This design was run with a modified .lib file in place of the original IHP SG13G2 PDK's. Gate delays, capacitances and power were changed (see the excerpt below), so these are not the results of the original IHP SG13G2. The PDK's .lef, .gds and wire RC files are unchanged.

$ cat src/rtl/dbus_xbar.sv
// Data-bus router from the core data port to NS slaves, decoded on the top SW address bits.
// It adds per-slave ready/wait handshakes, a wait-state timeout, unmapped-region errors and a registered read return.
module dbus_xbar #(
  parameter int DW     = 16,
  parameter int AW     = 16,
  parameter int SW     = 3,
  parameter int NS     = 2,
  parameter int TO_CYC = 15
) (
  input  logic             clk,
  input  logic             rst_n,
  input  logic             m_req,
  input  logic             m_we,
  input  logic [AW-1:0]    m_addr,
  input  logic [DW-1:0]    m_din,
  output logic             m_ready,
  output logic             m_rvalid,
  output logic [DW-1:0]    m_dout,
  output logic             m_err,
  output logic [NS-1:0]    s_req,
  output logic             s_we,
  output logic [AW-SW-1:0] s_addr,
  output logic [DW-1:0]    s_din,
  input  logic [NS-1:0]    s_ready,
  input  logic [NS*DW-1:0] s_dout
);

  localparam int              CW       = (TO_CYC > 1) ? $clog2(TO_CYC) : 1;
  localparam bit              TO_EN    = (TO_CYC != 0);
  localparam logic [CW-1:0]   CNT_LAST = (TO_CYC > 0) ? CW'(TO_CYC - 1) : '0;
  localparam logic [CW-1:0]   CNT_MAX  = '1;
  localparam logic [SW:0]     NS_LIM   = (SW + 1)'(NS);

  typedef enum logic {
    ST_IDLE,
    ST_WAIT
  } state_e;

  state_e        state_q, state_d;
  logic [CW-1:0] cnt_q, cnt_d;
  logic          rd_q, rd_d;
  logic          err_q, err_d;
  logic [SW-1:0] sel_q, sel_d;

  logic [SW-1:0] idx;
  logic          mapped;
  logic          slave_ready;
  logic          timeout_now;
  logic          accept;
  logic [DW-1:0] rdata;

  assign idx    = m_addr[AW-1:AW-SW];
  assign mapped = ({1'b0, idx} < NS_LIM);

  assign s_we   = m_we;
  assign s_addr = m_addr[AW-SW-1:0];
  assign s_din  = m_din;

  // An unmapped index never matches a slave, so slave_ready stays 0 for it.
  always_comb begin
    slave_ready = 1'b0;
    for (int i = 0; i < NS; i++) begin
      if (idx == SW'(i)) slave_ready = s_ready[i];
    end
  end

  assign timeout_now = TO_EN && (state_q == ST_WAIT) && (cnt_q == CNT_LAST);
  assign m_ready     = m_req & (~mapped | slave_ready | timeout_now);
  assign accept      = m_req & m_ready;

  always_comb begin
    s_req = '0;
    if (rst_n && m_req && mapped && !timeout_now) begin
      for (int i = 0; i < NS; i++) begin
        s_req[i] = (idx == SW'(i));
      end
    end
  end

  always_ff @(posedge clk or negedge rst_n) begin
    if (!rst_n) begin
      state_q <= ST_IDLE;
      cnt_q   <= '0;
      rd_q    <= 1'b0;
      err_q   <= 1'b0;
      sel_q   <= '0;
    end else begin
      state_q <= state_d;
      cnt_q   <= cnt_d;
      rd_q    <= rd_d;
      err_q   <= err_d;
      sel_q   <= sel_d;
    end
  end

  always_comb begin
    state_d = state_q;
    unique case (state_q)
      ST_IDLE: if (m_req && mapped && !slave_ready) state_d = ST_WAIT;
      ST_WAIT: if (!m_req || accept) state_d = ST_IDLE;
      default: state_d = ST_IDLE;
    endcase
  end

  // The first stalled cycle is spent in IDLE; the counter then runs 0.. through WAIT.
  always_comb begin
    cnt_d = '0;
    if (state_q == ST_WAIT && m_req && !accept) begin
      cnt_d = (cnt_q == CNT_MAX) ? cnt_q : cnt_q + 1'b1;
    end
  end

  always_comb begin
    rd_d  = accept & ~m_we;
    err_d = accept & (~mapped | timeout_now);
    sel_d = accept ? idx : sel_q;
  end

  always_comb begin
    rdata = '0;
    for (int i = 0; i < NS; i++) begin
      if (sel_q == SW'(i)) rdata = s_dout[i*DW +: DW];
    end
  end

  assign m_rvalid = rd_q;
  assign m_err    = err_q;
  assign m_dout   = (rd_q && !err_q) ? rdata : '0;

endmodule

$ cat config.mk
export PLATFORM = ihp-sg13g2
export DESIGN_NAME = dbus_xbar
export DESIGN_NICKNAME = d
export VERILOG_FILES = /design/src/rtl/dbus_xbar.sv
export SDC_FILE = /design/constraint.sdc
export NUM_CORES = 1
export LEC_CHECK = 0
export BUFFER_PORTS_ARGS = -buffer_cell sg13g2_buf_4
export CAP_MARGIN = 25
export CORE_MARGIN = 20
export CORE_UTILIZATION = 34
export DETAILED_ROUTE_END_ITERATION = 16
export HOLD_SLACK_MARGIN = 0.08
export LIB_FILES = /design/modified/sg13g2_stdcell_typ_1p20V_25C.lib
export PLACE_DENSITY = 0.81
export SETUP_SLACK_MARGIN = 0.4
export SYNTH_ARGS = -nofsm -noshare
export SYNTH_HDL_FRONTEND = slang
export SYNTH_SLANG_ARGS = --single-unit
$ cat constraint.sdc
create_clock -name clk -period 1 [get_ports clk]
set_clock_uncertainty 0.15 [all_clocks]
set_input_delay 0.1 -clock clk [delete_from_list [all_inputs] [get_ports clk]]
set_output_delay 0.1 -clock clk [all_outputs]
set_load 0.01 [all_outputs]
$ cat ihp-sg13g2_excerpts/config.mk
# From ihp-sg13g2/config.mk (excerpt)
# The design's config.mk overrides what is set with ?=.
export DONT_USE_CELLS += \
sg13g2_lgcp_1 \
sg13g2_sighold \
sg13g2_slgcp_1 \
sg13g2_dfrbp_2
export MIN_ROUTING_LAYER    ?= Metal2
export MAX_ROUTING_LAYER    ?= Metal5
$ cat ihp-sg13g2_excerpts/tech.lef
# From ihp-sg13g2/lef/sg13g2_tech.lef (excerpt)
LAYER Metal1
  TYPE ROUTING ;
  DIRECTION HORIZONTAL ;
  PITCH 0.42 ;
  WIDTH 0.16 ;
END Metal1
LAYER Metal2
  TYPE ROUTING ;
  DIRECTION VERTICAL ;
  PITCH 0.48 ;
  WIDTH 0.20 ;
END Metal2
LAYER Metal3
  TYPE ROUTING ;
  DIRECTION HORIZONTAL ;
  PITCH 0.42 ;
  WIDTH 0.20 ;
END Metal3
LAYER Metal4
  TYPE ROUTING ;
  DIRECTION VERTICAL ;
  PITCH 0.48 ;
  WIDTH 0.20 ;
END Metal4
LAYER Metal5
  TYPE ROUTING ;
  DIRECTION HORIZONTAL ;
  PITCH 0.42 ;
  WIDTH 0.20 ;
END Metal5
# From ihp-sg13g2/lef/sg13g2_stdcell.lef (excerpt)
SITE CoreSite
  CLASS CORE ;
  SIZE 0.48 BY 3.78 ;
END CoreSite
$ cat ihp-sg13g2_excerpts/setRC.tcl
# From ihp-sg13g2/setRC.tcl (excerpt)
# Resistance in kohm and capacitance in pF, per um of wire. Final timing uses extracted values instead.
set_layer_rc -layer Metal2 -resistance 2.53519E-03 -capacitance 1.69121E-04
set_layer_rc -layer Metal3 -resistance 1.54329E-03 -capacitance 1.82832E-04
set_layer_rc -layer Metal4 -resistance 6.31424E-04 -capacitance 1.66454E-04
set_layer_rc -layer Metal5 -resistance 6.84051E-04 -capacitance 8.57431E-05
set_wire_rc -signal -resistance 2.07259E-03 -capacitance 1.73072E-04
set_wire_rc -clock -resistance 2.48603E-03 -capacitance 1.44812E-04
$ cat ihp-sg13g2_excerpts/modified/cells.lib
/* Modified .lib (not the original IHP SG13G2 values) */
/* Excerpt of the modified library that the flow read. It holds, for a selection of cell families,
   the type with the most instances after synthesis (run 1). It also covers part of the worst setup
   path after synthesis (run 1). Delay tables are given for some arcs of that path, cut to the rows
   and columns near its slews and loads. Where several tables fit an arc's edges, the slowest sets
   its delay; tables that set no delay on this path are left out. The other tables are samples, cut
   to their first index points. Everything else is left out. */
/* /design/modified/sg13g2_stdcell_typ_1p20V_25C.lib (modified) */
library (sg13g2_stdcell_typ_1p20V_25C) {
  delay_model : table_lookup;
  capacitive_load_unit (1,pf);
  leakage_power_unit : "1pW";
  time_unit : "1ns";
  voltage_unit : "1V";
  nom_voltage : 1.2;
  power_lut_template (POWER_7x7ds1) {
    variable_1 : input_transition_time;
    variable_2 : total_output_net_capacitance;
  }
  lu_table_template (TIMING_DELAY_7x7ds1) {
    variable_1 : input_net_transition;
    variable_2 : total_output_net_capacitance;
  }
  power_lut_template (passive_POWER_7x1ds1) {
    variable_1 : input_transition_time;
  }
  cell (sg13g2_a21o_1) {
    area : 12.7008;
    pin (X) {
      direction : "output";
      function : "((A1*A2)+B1)";
      max_capacitance : 0.3;
      timing () {
        related_pin : "B1";
        timing_sense : positive_unate;
        timing_type : combinational;
        when : "(A1 * !A2)";
        cell_fall (TIMING_DELAY_7x7ds1) {
          index_1 ("0.0186, 0.0966");
          index_2 ("0.001, 0.0234");
          values ( \
            "0.0928444, 0.159396", \
            "0.126227, 0.193161" \
          );
        }
      }
    }
    pin (A1) {
      direction : "input";
      capacitance : 0.00331545;
    }
    pin (A2) {
      direction : "input";
      capacitance : 0.00342495;
    }
    pin (B1) {
      direction : "input";
      capacitance : 0.00321059;
    }
  }
  cell (sg13g2_a22oi_1) {
    area : 10.8486;
    cell_leakage_power : 147.197;
    pin (Y) {
      direction : "output";
      function : "!((A1*A2)+(B1*B2))";
      max_capacitance : 0.3;
      internal_power () {
        related_pin : "B2";
        rise_power (POWER_7x7ds1) {
          index_1 ("0.0186, 0.0966, 0.174");
          index_2 ("0.001, 0.0234");
          values ( \
            "0.00276063, 0.00302131", \
            "0.00247813, 0.00278008", \
            "0.00253404, 0.00275938" \
          );
        }
      }
    }
    pin (A1) {
      direction : "input";
      capacitance : 0.0037864;
    }
    pin (A2) {
      direction : "input";
      capacitance : 0.00377674;
    }
    pin (B1) {
      direction : "input";
      capacitance : 0.0037062;
    }
    pin (B2) {
      direction : "input";
      capacitance : 0.00367878;
    }
  }
  cell (sg13g2_and2_1) {
    area : 9.072;
    cell_leakage_power : 81.1899;
    pin (X) {
      direction : "output";
      function : "(A*B)";
      max_capacitance : 0.3;
      timing () {
        related_pin : "A";
        timing_sense : positive_unate;
        timing_type : combinational;
        cell_rise (TIMING_DELAY_7x7ds1) {
          index_1 ("0.0186, 0.0966, 0.174");
          index_2 ("0.001, 0.0234");
          values ( \
            "0.0689494, 0.140485", \
            "0.102427, 0.174975", \
            "0.124395, 0.197803" \
          );
        }
      }
    }
    pin (A) {
      direction : "input";
      capacitance : 0.00312735;
    }
    pin (B) {
      direction : "input";
      capacitance : 0.00311943;
    }
  }
  cell (sg13g2_buf_1) {
    area : 7.2576;
    cell_leakage_power : 65.087;
    pin (X) {
      direction : "output";
      function : "A";
      max_capacitance : 0.3;
      timing () {
        related_pin : "A";
        timing_sense : positive_unate;
        timing_type : combinational;
        cell_rise (TIMING_DELAY_7x7ds1) {
          index_1 ("0.0186, 0.0966, 0.174");
          index_2 ("0.001, 0.0234");
          values ( \
            "0.0303175, 0.0703421", \
            "0.0506143, 0.0910291", \
            "0.0633107, 0.104175" \
          );
        }
      }
      internal_power () {
        related_pin : "A";
        rise_power (POWER_7x7ds1) {
          index_1 ("0.0186, 0.0966");
          index_2 ("0.001, 0.0234");
          values ( \
            "0.00640015, 0.00685935", \
            "0.00609622, 0.0064726" \
          );
        }
      }
    }
    pin (A) {
      direction : "input";
      capacitance : 0.00185598;
    }
  }
  cell (sg13g2_dfrbpq_1) {
    area : 48.9888;
    cell_leakage_power : 439.044;
    pin (Q) {
      direction : "output";
      function : "IQ";
      max_capacitance : 0.3;
      timing () {
        related_pin : "CLK";
        timing_sense : non_unate;
        timing_type : rising_edge;
        cell_rise (TIMING_DELAY_7x7ds1) {
          index_1 ("0.0186, 0.0966");
          index_2 ("0.001, 0.0234, 0.039");
          values ( \
            "0.0953503, 0.135149, 0.161572", \
            "0.118269, 0.158418, 0.184912" \
          );
        }
      }
    }
    pin (CLK) {
      direction : "input";
      capacitance : 0.00246502;
      internal_power () {
        rise_power (passive_POWER_7x1ds1) {
          index_1 ("0.0186, 0.0966");
          values ( \
            "0.0119305, 0.0115133" \
          );
        }
      }
    }
    pin (D) {
      direction : "input";
      capacitance : 0.00126346;
    }
    pin (RESET_B) {
      direction : "input";
      capacitance : 0.00452713;
    }
    ff (IQ,IQN) {
      clear : "RESET_B'";
      clocked_on : "CLK";
      next_state : "D";
    }
  }
  cell (sg13g2_inv_1) {
    area : 5.4432;
    cell_leakage_power : 33.3917;
    pin (Y) {
      direction : "output";
      function : "!(A)";
      max_capacitance : 0.3;
      timing () {
        related_pin : "A";
        timing_sense : negative_unate;
        timing_type : combinational;
        cell_rise (TIMING_DELAY_7x7ds1) {
          index_1 ("0.0186, 0.0966");
          index_2 ("0.001, 0.0234");
          values ( \
            "0.0195365, 0.0806521", \
            "0.0378417, 0.12101" \
          );
        }
      }
    }
    pin (A) {
      direction : "input";
      capacitance : 0.00329757;
    }
  }
  cell (sg13g2_mux2_2) {
    area : 19.9584;
    cell_leakage_power : 244.341;
    pin (X) {
      direction : "output";
      function : "(!S*A0)+(S*A1)";
      max_capacitance : 0.6;
      timing () {
        related_pin : "S";
        timing_sense : negative_unate;
        timing_type : combinational;
        when : "(A0 * !A1)";
        cell_fall (TIMING_DELAY_7x7ds1) {
          index_1 ("0.0186, 0.0966, 0.174");
          index_2 ("0.001, 0.0468, 0.078");
          values ( \
            "0.148763, 0.221855, 0.257229", \
            "0.179785, 0.253112, 0.288303", \
            "0.1996, 0.272747, 0.308093" \
          );
        }
      }
    }
    pin (A0) {
      direction : "input";
      capacitance : 0.00285524;
    }
    pin (A1) {
      direction : "input";
      capacitance : 0.00296153;
    }
    pin (S) {
      direction : "input";
      capacitance : 0.00519345;
    }
  }
  cell (sg13g2_nand2b_1) {
    area : 9.072;
    cell_leakage_power : 63.0228;
    pin (Y) {
      direction : "output";
      function : "!(!A_N*B)";
      max_capacitance : 0.3;
      timing () {
        related_pin : "A_N";
        timing_sense : positive_unate;
        timing_type : combinational;
        cell_rise (TIMING_DELAY_7x7ds1) {
          index_1 ("0.0186, 0.0966");
          index_2 ("0.001, 0.0234");
          values ( \
            "0.0442764, 0.0999286", \
            "0.0726249, 0.128762" \
          );
        }
      }
    }
    pin (A_N) {
      direction : "input";
      capacitance : 0.00204038;
    }
    pin (B) {
      direction : "input";
      capacitance : 0.00275309;
    }
  }
  cell (sg13g2_nor2_1) {
    area : 7.2576;
    cell_leakage_power : 65.5096;
    pin (Y) {
      direction : "output";
      function : "!(A+B)";
      max_capacitance : 0.3;
    }
    pin (A) {
      direction : "input";
      capacitance : 0.00273661;
    }
    pin (B) {
      direction : "input";
      capacitance : 0.00262715;
    }
  }
  cell (sg13g2_nor3_2) {
    area : 16.3296;
    pin (Y) {
      direction : "output";
      function : "!(A+B+C)";
      max_capacitance : 0.6;
      timing () {
        related_pin : "A";
        timing_sense : negative_unate;
        timing_type : combinational;
        cell_rise (TIMING_DELAY_7x7ds1) {
          index_1 ("0.0186, 0.0966");
          index_2 ("0.001, 0.0468");
          values ( \
            "0.0663294, 0.260787", \
            "0.0901459, 0.286777" \
          );
        }
      }
    }
    pin (A) {
      direction : "input";
      capacitance : 0.00518372;
    }
    pin (B) {
      direction : "input";
      capacitance : 0.00517662;
    }
    pin (C) {
      direction : "input";
      capacitance : 0.00501466;
    }
  }
  cell (sg13g2_o21ai_1) {
    area : 9.072;
    cell_leakage_power : 129.173;
    pin (Y) {
      direction : "output";
      function : "!((A1+A2)*B1)";
      max_capacitance : 0.3;
      timing () {
        related_pin : "A1";
        timing_sense : negative_unate;
        timing_type : combinational;
        cell_rise (TIMING_DELAY_7x7ds1) {
          index_1 ("0.0186, 0.0966");
          index_2 ("0.001, 0.0234, 0.039");
          values ( \
            "0.0414417, 0.138649, 0.20521", \
            "0.0591159, 0.15874, 0.225477" \
          );
        }
      }
    }
    pin (A1) {
      direction : "input";
      capacitance : 0.00407958;
    }
    pin (A2) {
      direction : "input";
      capacitance : 0.00404213;
    }
    pin (B1) {
      direction : "input";
      capacitance : 0.00388365;
    }
  }
  cell (sg13g2_or4_1) {
    area : 14.5152;
    cell_leakage_power : 99.2872;
    pin (X) {
      direction : "output";
      function : "(A+B+C+D)";
      max_capacitance : 0.3;
      timing () {
        related_pin : "D";
        timing_sense : positive_unate;
        timing_type : combinational;
        cell_fall (TIMING_DELAY_7x7ds1) {
          index_1 ("0.0186, 0.0966, 0.174");
          index_2 ("0.001, 0.0234, 0.039");
          values ( \
            "0.144939, 0.234262, 0.277415", \
            "0.171573, 0.261262, 0.304023", \
            "0.196264, 0.286364, 0.329439" \
          );
        }
      }
    }
    pin (A) {
      direction : "input";
      capacitance : 0.00232906;
    }
    pin (B) {
      direction : "input";
      capacitance : 0.00224744;
    }
    pin (C) {
      direction : "input";
      capacitance : 0.00221795;
    }
    pin (D) {
      direction : "input";
      capacitance : 0.00214406;
    }
  }
  cell (sg13g2_xnor2_1) {
    area : 14.5152;
    cell_leakage_power : 151.918;
    pin (Y) {
      direction : "output";
      function : "!(A^B)";
      max_capacitance : 0.3;
      timing () {
        related_pin : "A";
        timing_sense : non_unate;
        timing_type : combinational;
        cell_rise (TIMING_DELAY_7x7ds1) {
          index_1 ("0.0186, 0.0966");
          index_2 ("0.001, 0.0234, 0.039");
          values ( \
            "0.0348135, 0.119306, 0.176862", \
            "0.0524402, 0.139893, 0.197683" \
          );
        }
      }
    }
    pin (A) {
      direction : "input";
      capacitance : 0.00517205;
    }
    pin (B) {
      direction : "input";
      capacitance : 0.00468125;
    }
  }
}
(results with the modified .lib)
Use of the excerpt's cells after synthesis (run 1) --
Cells by type:
- buf_1 | number 33, area 239.5 um2
- nor2_1 | number 19, area 137.9 um2
- a22oi_1 | number 16, area 173.6 um2
- dfrbpq_1 | number 10, area 489.9 um2
- inv_1 | number 7, area 38.1 um2
- a21o_1 | number 5, area 63.5 um2
- nor3_2 | number 3, area 49.0 um2
- and2_1 | number 3, area 27.2 um2
- o21ai_1 | number 3, area 27.2 um2
- mux2_2 | number 2, area 39.9 um2
- or4_1 | number 1, area 14.5 um2
- xnor2_1 | number 1, area 14.5 um2
- nand2b_1 | number 1, area 9.1 um2
- types not in the excerpt (10) | number 15, area 163.3 um2
- all cells | number 119, area 1487.2 um2

Slew, load and delay along the worst setup path after synthesis (run 1) --
OpenSTA, ideal clock, no wires.
Start of the path: path type input to register, input arrival 0.1000 ns
Arc by arc:
- mux2_2 | timing arc S -> X, transitions rise -> fall, input slew 0.0000 ns, fanout 4, load capacitance 0.0115 pF, cell delay 0.1582 ns
- or4_1 | timing arc D -> X, transitions fall -> fall, input slew 0.0457 ns, fanout 3, load capacitance 0.0087 pF, cell delay 0.1848 ns
- a21o_1 | timing arc B1 -> X, transitions fall -> fall, input slew 0.0619 ns, fanout 2, load capacitance 0.0087 pF, cell delay 0.1342 ns
- nor3_2 | timing arc A -> Y, transitions fall -> rise, input slew 0.0456 ns, fanout 1, load capacitance 0.0012 pF, cell delay 0.0757 ns
At the end point: arrival 0.6528 ns, data required time 0.7739 ns, setup slack 0.1210 ns

(results with the modified .lib)
==> results of run 1 <==
-- timing repair --
action | in CTS | in global routing
resized for setup | 14 | 24
pin swaps | 14 | 21
hold endpoints to repair | 40 | 5
setup endpoints to repair | 29 | 42
setup buffers | 14 | 9
-- sequential cells by signal, indices dropped and copies added (netlist names) --
| name | count |
|---|---|
| sel_q | 3 |
| cnt_q | 4 |
| m_rvalid | 1 |
| state_q | 1 |
| m_err | 1 |
-- critical path, stage by stage (launching register included) --
cell	delay (ps)
dfrbpq_2	120
nor3_2	80
buf_4	70
buf_1	40
buf_1	50
a22oi_1	80
nor2_2	60
buf_4	60
-- cells in the mapped netlist (all sizes together) (2+ instances only) --
master / instances
a21o: 5
and2: 3
nor3: 6
o21ai: 3
a22oi: 16
nor2: 19
mux2: 2
buf: 35
a21oi: 3
inv: 7
dfrbpq: 10
-- power by group through the flow --
stage	Clock, uW	Combinational, uW	Sequential [uW]
finish	149	432	622
global route	178	456	622
CTS	154	391	619
detailed placement	0	258	624
global placement	0	251	623
floorplan	0	146	622
-- cell families (layout without fill, tap and decap cells) --
group | Yosys count | in the layout
mux | 2 | 2
buf+inv | 42 | 136
simple gates | 36 | 36
flops | 10 | 10
compound gates | 27 | 27
xor+xnor | 2 | 2
-- per-stage QoR --
stage | total power [uW] | setup slack, ps | util (%)
2_1_floorplan | 768 | 123 | -
3_3_place_gp | 874 | 45.4 | 56.8
3_5_place_dp | 882 | 17.4 | 56.8
4_1_cts | 1160 | 122 | 74.8
5_1_grt | 1260 | 46.2 | 78.3
6_report | 1200 | 96.3 | 78.3
-- routing by layer --
metal	vias to the layer above	share of wire [%]
Metal1	571	-
Metal2	565	46
Metal3	43	50
Metal4	0	3.4
Metal5	-	0
-- worst max-delay path by stage --
stage | slack, ps | startpoint | end
3_5_place_dp | 20 | m_addr[13] | cnt_q[2]$_DFFE_PN0P_
4_1_cts | 120 | cnt_q[1]$_DFFE_PN0P_ | s_req[1]
5_1_grt | 50 | sel_q[0]$_DFFE_PN0P_ | m_dout[9]
3_3_place_gp | 50 | m_addr[13] | cnt_q[2]$_DFFE_PN0P_
2_1_floorplan | 120 | m_addr[13] | cnt_q[2]$_DFFE_PN0P_
6_report | 100 | sel_q[0]$_DFFE_PN0P_ | m_dout[9]
-- final cells by class --
| type | instances | share of cell area [%] |
|---|---|---|
| clock buffers | 4 | 1.11 |
| repair buffers | 125 | 56.3 |
| flip-flops and latches | 10 | 16.1 |
| multi-input cells | 67 | 25.2 |
| inverters | 7 | 1.28 |
==> run metrics, run 1 <==
max-fanout violation count 0; Synth Net Count 189; die width 106 um; via count of the first global-routing pass 1,134; Total GRT Usage 8.19%; Routed Antenna Nets 0; CTS tree done; post-route clock period utilization 90.4%; switching share of power 19.5%; Non-Filler Cell Area, Final 3120 um2; clock root buffer buf_2; Leak 0.0665 uW; post-synthesis compound-gate area fraction 19.6%; Filler cells 158; worst-case clock buffer depth 2; Final Setup Violations 0; CP required 750 ps; average size of a mapped cell 12.5 um2; worst vdd ir 9100 uV; Final Hold Fails 1; largest family of logic cells by synthesized area simple AND/OR/NAND/NOR gates; final wirelength 7.16 mm; Final nets 284; Area contributors post-synth dfrbpq_1 (33%), buf_1 (16%), a22oi_1 (12%); XOR/XNOR share of the synthesized area 1.95%; DRC Markers 0; Metal3 wire length 3.60 mm; CP startpoint kind register; Antenna Cells 0; synth warn 1; Slew HR 95.3%; antenna violations before repair 0; Cells after Synth 119; wire per inst 33.6 um; Starting Density 37.4%; CTS H-Tree Depth 1; Flop pwr share 51.7%; Final Non-Filler Cells 213; Tap Count 0; most frequent cells in the layout buf_4 (62), dlygate4sd3_1 (23), nor2_2 (19); post-synthesis mux area share 2.68%; fmax 1110 MHz; Max-Cap Viols 0; CP arrival 650 ps; Die Ht 106 um; R2R Path Start cnt_q[1]$_DFFE_PN0P_; status finished, violations left; #FFs+latches synth 10; Power Dens Cells 386 nW/um2; gpl congestion 0.577; grt ovf 0; Final Slew Violations 0; Die Area 11,300 um2; Top Usage Layer GRT Metal2; pin count of the biggest net entering global routing 9; GR Layer Usage Metal2 19.8%; register area 503 um2; Post-Syn Area 1490 um2; hold crit path type input pin to register; hold slack -0.707 ps; Global Route Metal4 Usage 0%; Port-buffer cells 62; FP Rows 16; Crit Path Max Fanout 6; area of the multi-input gates 786 um2; Int Power 969 uW; Metal3 Use GR 13.7%; RSZ-0062 raised after global routing true; commonest non-fill, non-tap cell in the layout buf_4; R2R Setup Slk 140 ps; I/O pin count 121; core area 3980 um2; net switching power 234 uW; Reg clk slew, reported paths 30 ps; Vias 1,179; share of the synthesized area in the top cell type 32.9%; worst setup path category register to primary output; Layout area overhead 109%; Gate power share 35.9%; post-detail-place hpwl 4.03 mm; vias per cell 5.54; R2R Path End sel_q[0]$_DFFE_PN0P_; top_reg_cell synth dfrbpq_1; hold_sp m_req; Tmin final 904 ps; Worst-Skew Late Latency 90 ps; worst slew pin tran 119 ps; area leader, netlist dfrbpq_1; Placed Area 2260 um2; dpl cells 155; share of cells above drive strength 1 55.4%; 1st-pass router iterations 4; cts hold-fix bufs 31; Clock power frac 12.4%; Metal4 wire len 242 um; Worst Hold Path EP m_err$_DFF_PN0_; failing checks hold timing; Hold Path Depth 2; DRT Metal2 WL 3.32 mm; sequential area share after synthesis 32.9%; Reg2Reg Depth 5; first-pass GRT wire length 9.73 mm; clk sink count 10; post-synthesis simple-gate area fraction 22.2%; initial drt markers 61; setup_tns 0 ps; count of cell types in the netlist 23; TritonCTS Buffers 3; crit path capture type primary output
Power figures use the tool's default switching activity.
==> run 2: changes to the inputs <==
--- a/config.mk
+++ b/config.mk
@@ -8,11 +8,11 @@
 export BUFFER_PORTS_ARGS = -buffer_cell sg13g2_buf_4
 export CAP_MARGIN = 25
 export CORE_MARGIN = 20
-export CORE_UTILIZATION = 34
+export CORE_UTILIZATION = 31
 export DETAILED_ROUTE_END_ITERATION = 16
 export HOLD_SLACK_MARGIN = 0.08
 export LIB_FILES = /design/modified/sg13g2_stdcell_typ_1p20V_25C.lib
-export PLACE_DENSITY = 0.81
+export PLACE_DENSITY = 0.77
 export SETUP_SLACK_MARGIN = 0.4
 export SYNTH_ARGS = -nofsm -noshare
 export SYNTH_HDL_FRONTEND = slang
==> constraint.sdc (replaced) <==
create_clock -name clk -period 0.8 [get_ports clk]
set_clock_uncertainty 0.15 [all_clocks]
set_input_delay 0.08 -clock clk [delete_from_list [all_inputs] [get_ports clk]]
set_output_delay 0.08 -clock clk [all_outputs]
set_load 0.01 [all_outputs]
(results with the modified .lib)
==> run metrics, run 2 (synthesized netlist as in run 1, its figures left out) <==
CP arrival 640 ps; Routed Antenna Nets 0; CP startpoint kind register; hold slack -66.1 ps; worst setup path endpoint m_ready; grt ovf 0; Worst-Skew Late Latency 90 ps; max layer used Metal4; worst slew pin tran 128 ps; share of cells above drive strength 1 65.8%; I/O pin count 121; first-pass GRT wire length 7.44 mm; hold crit path type input pin to register; Crit Path Max Fanout 2; Slew HR 94.9%; Final Slew Violations 0; Tap Count 0; Final nets 255; failing checks hold timing, setup timing; crit path capture type primary output; die width 109 um; R2R Path End sel_q[0]$_DFFE_PN0P_; via count of the first global-routing pass 1,054; pin count of the biggest net entering global routing 9; 1st-pass router iterations 4; CTS tree done; FP Rows 17; Max-Cap Viols 0; Reg clk slew, reported paths 30 ps; Reg2Reg Depth 6; crit path launch cnt_q[3]$_DFFE_PN0P_; worst setup path category register to primary output; vias per cell 5.52; Final Total Pwr 1380 uW; Power Dens Cells 525 nW/um2; worst vdd ir 6440 uV; clock root buffer buf_2; Tmin final 866 ps; CP required 570 ps; max FFs per register 4; clk sink count 10; Port-buffer cells 62; status finished, violations left; biggest regs cnt_q (4), sel_q (3); Leak 0.103 uW; Die Ht 109 um; fmax 1150 MHz; post-route clock period utilization 108%; Metal4 wire len 184 um; CTS H-Tree Depth 1; setup_tns -810 ps; max-fanout violation count 0; Metal3 wire length 2.09 mm; Vias 1,016; final wirelength 4.95 mm; commonest non-fill, non-tap cell in the layout buf_4; DRT Metal2 WL 2.68 mm; Top reg by flops cnt_q; initial drt markers 36; core area 4410 um2; antenna violations before repair 0; RSZ-0062 raised after global routing true; Antenna Cells 0; DRC Markers 0; Final Setup Violations 22; most frequent cells in the layout buf_4 (59), buf_1 (19), nor2_2 (18); hold_sp m_we; post-detail-place hpwl 4.36 mm; Total GRT Usage 5.66%; R2R Path Start state_q$_DFF_PN0_; TritonCTS Buffers 3; R2R Setup Slk -50 ps; wire per inst 26.9 um; Starting Density 33.7%; Final WS setup -66.0 ps; gpl congestion 0.638; worst-case clock buffer depth 2; Die Area 11,900 um2; Final Hold Fails 4; Layout area overhead 76.5%
==> run 2: cell count changes in the layout (fill, tap and decap cells not counted), moves of 2 or more <==
| cell | before | now |
|---|---|---|
| dlygate4sd3_1 | 23 | 0 |
| inv_2 | 1 | 3 |
| buf_8 | 2 | 7 |
| buf_16 | 2 | 0 |
| inv_1 | 6 | 4 |
| buf_4 | 62 | 59 |
| dlygate4sd2_1 | 8 | 0 |
==> run 2: worst min path at each step <==
stage / cells past startpoint / to
2_1_floorplan: 1 / m_rvalid$_DFF_PN0_
3_3_place_gp: 0 / s_addr[1]
3_5_place_dp: 0 / s_addr[1]
4_1_cts: 2 / m_rvalid$_DFF_PN0_
5_1_grt: 2 / m_rvalid$_DFF_PN0_
6_report: 2 / m_rvalid$_DFF_PN0_
==> run 2: repair_timing <==
action | in CTS | in global routing
gates resized for setup | 13 | 21
setup buffers | 4 | 4
pin swaps | 22 | 9
hold endpoints to repair | 44 | 43
setup endpoints to repair | 31 | 37
==> run 2: worst max-delay path, cell delays in order (launching register included) <==
cell and delay [ps]:
dfrbpq_1 110, and3_1 140, a21o_1 130, o21ai_1 50, buf_2 50, inv_2 30
buf_8 40
==> run 2: area by class of cell <==
class / instances / area (um2)
repair buffers: 96 / 1260
clock buffers: 4 / 34.5
multi-input cells: 67 / 782
inverters: 7 / 43.5
flip-flops and latches: 10 / 504
fillers: 243 / 1790
==> run 2: power by group <==
part	internal, uW	switching [uW]	total, uW
registers	766	13.4	779
logic	264	142	406
clock network	99.4	94.3	194
total	1130	249	1380
==> run 2: metal layers <==
layer,vias to the layer above,GRT usage [%]
Metal5,-,0
Metal4,0,0.960
Metal3,52,8.12
Metal2,451,14.5
Metal1,513,-
==> run 2: per-stage QoR <==
stage	cells	instance area, um2	utilization [%]	worst slack (ps)
after floorplan	119	1560	-	-62.7
after global placement	172	2380	53.9	-86.2
after detailed placement	172	2380	53.9	-124
after CTS	180	2500	56.6	-69.5
after global routing	184	2630	59.5	-128
final	184	2630	59.5	-66.0
==> run 3: changes to the inputs <==
--- a/config.mk
+++ b/config.mk
@@ -5,11 +5,13 @@
 export SDC_FILE = /design/constraint.sdc
 export NUM_CORES = 1
 export LEC_CHECK = 0
+export ABC_AREA = 1
 export BUFFER_PORTS_ARGS = -buffer_cell sg13g2_buf_4
 export CAP_MARGIN = 25
 export CORE_MARGIN = 20
-export CORE_UTILIZATION = 31
+export CORE_UTILIZATION = 33
 export DETAILED_ROUTE_END_ITERATION = 16
+export GPL_ROUTABILITY_DRIVEN = 0
 export HOLD_SLACK_MARGIN = 0.08
 export LIB_FILES = /design/modified/sg13g2_stdcell_typ_1p20V_25C.lib
 export PLACE_DENSITY = 0.77
(results with the modified .lib)
==> run metrics, run 3 <==
net switching power 285 uW; Final Util 60.7%; core area 4870 um2; Final WS setup -65.0 ps; Top reg by flops cnt_q; Gate power share 31.1%; die width 112 um; worst slew pin tran 115 ps; Crit Path Max Fanout 7; R2R Path End cnt_q[1]$_DFFE_PN0P_; failing checks hold timing, setup timing; R2R Path Start cnt_q[2]$_DFFE_PN0P_; Critical-path top delay cell nor3_2; Die Ht 112 um; average size of a mapped cell 9.90 um2; CP arrival 640 ps; Flop pwr share 51.4%; Antenna Cells 0; Final Setup Violations 16; Area contributors post-synth dfrbpq_1 (29%), nand2_1 (17%), buf_1 (14%); Port-buffer cells 62; most frequent cells in the layout buf_4 (54), inv_1 (31), nand2_1 (25); CTS H-Tree Depth 1; pin count of the biggest net entering global routing 9; Routed Antenna Nets 0; Total GRT Usage 5.23%; FP Rows 18; CP startpoint kind register; first-pass GRT wire length 7.05 mm; post-route clock period utilization 108%; synth warn 1; Slew HR 95.4%; worst-path cell chain nor3_2 > buf_4 > nand2_2 > o21ai_1 > nand2_1 > inv_2 > buf_8; Final Hold Fails 8; Worst Hold Path EP m_rvalid$_DFF_PN0_; Starting Density 35.2%; count leader, synth nand2_1; max-fanout violation count 0; clk sink count 10; vias per cell 4.72; I/O pin count 121; initial drt markers 31; biggest regs cnt_q (4), sel_q (3); sequential area share after synthesis 28.6%; Final Slew Violations 0; Reg clk slew, reported paths 20 ps; Final nets 305; Cells after Synth 173; antenna violations before repair 0; grt ovf 0; max incr delay on CP 120 ps; count of cell types in the netlist 18; DRC Markers 0; crit path launch sel_q[2]$_DFFE_PN0P_; hold slack -79.7 ps; worst-case clock buffer depth 2; synth cell count leaders nand2_1 (41), inv_1 (40), buf_1 (33); Post-Syn Area 1710 um2; max FFs per register 4; worst setup path category register to primary output; Hold Path Depth 2; wire per inst 21.2 um; Final Total Pwr 1530 uW; Tmin final 865 ps; 1st-pass router iterations 3; Worst-Skew Late Latency 100 ps; post-detail-place hpwl 3.85 mm; Die Area 12,600 um2; Clock power frac 17.5%; Power Dens Cells 516 nW/um2; worst vdd ir 7760 uV; Vias 1,104; TritonCTS Buffers 3; hold crit path type input pin to register; top_reg_cell synth dfrbpq_1; Leak 0.109 uW; share of the synthesized area in the top cell type 28.6%; fmax 1160 MHz; CTS tree done; Tap Count 0; crit path capture type primary output; final wirelength 4.97 mm; Layout area overhead 72.6%; Max-Cap Viols 0; RSZ-0062 raised after global routing true; Synth Net Count 243; Int Power 1240 uW; via count of the first global-routing pass 1,087; status finished, violations left; CP required 570 ps; hold_sp m_we; #FFs+latches synth 10; share of cells above drive strength 1 53.4%; R2R Setup Slk 10 ps; Reg2Reg Depth 9; commonest non-fill, non-tap cell in the layout buf_4; area leader, netlist dfrbpq_1; switching share of power 18.7%; clock root buffer buf_4
## run 3: worst max-delay path by stage
stage	slack [ps]	endpoint
final	-70	m_dout[9]
after floorplan	80	sel_q[0]$_DFFE_PN0P_
after global routing	-120	m_dout[9]
after global placement	30	m_ready
after CTS	-30	m_dout[4]
after detailed placement	8	m_ready
## run 3: logic make-up (layout without fill, tap and decap cells)
| logic type | Yosys count | after routing | synth area share, % |
|---|---|---|---|
| flip-flops | 10 | 10 | 28.6 |
| buffers and inverters | 75 | 136 | 27.6 |
| AND/OR/NAND/NOR | 65 | 65 | 31.4 |
| AO/OA/AOI/OAI | 23 | 23 | 12.4 |
## run 3: routing by layer
metal / GRT usage, % / vias up / wire (um)
Metal2: 12.4 / 485 / 2590
Metal1: - / 617 / -
Metal4: 0 / 0 / 21
Metal3: 8.92 / 2 / 2360
Metal5: 0 / - / 0
## run 3: cell type report
type / count / area, um2
fill: 272 / 1910
inverter: 41 / 241
multi-input combinational: 88 / 853
clock buffer: 4 / 50.8
sequential: 10 / 501
timing repair buffer: 91 / 1310
## run 3: through the flow
| stage | setup WS (ps) | hold slack (ps) | instances | setup TNS, ps | cell area, um2 |
|---|---|---|---|---|---|
| after floorplan | 83.1 | -30.8 | 173 | 0 | 1730 |
| after global placement | 33.0 | 10.0 | 212 | 0 | 2470 |
| after detailed placement | 8.06 | 10.0 | 212 | 0 | 2470 |
| after CTS | -34.8 | -79.5 | 226 | -456 | 2780 |
| after global routing | -118 | -81.5 | 234 | -1660 | 2960 |
| final | -65.0 | -79.7 | 234 | -634 | 2960 |
## run 3: what timing repair did
item,4_1_cts,5_1_grt
endpoints found under the hold margin,49,45
setup endpoints to repair,32,31
setup buffers,10,8
gates cloned,0,0
pin swaps,11,9
resized for setup,36,23
## run 3: power groups by stage
stage                     Sequential [uW]  Clock, uW  Combinational, uW
after floorplan                       779          0                199
after global placement                780          0                348
after detailed placement              781          0                350
after CTS                             779        272                415
after global routing                  785        294                513
final                                 785        267                474
## run 3: critical path, delay by kind of cell (launching register included)
family          cells  cell delay (ps)
simple gates        3              220
buf+inv             3              170
flops               1              110
compound gates      1               30
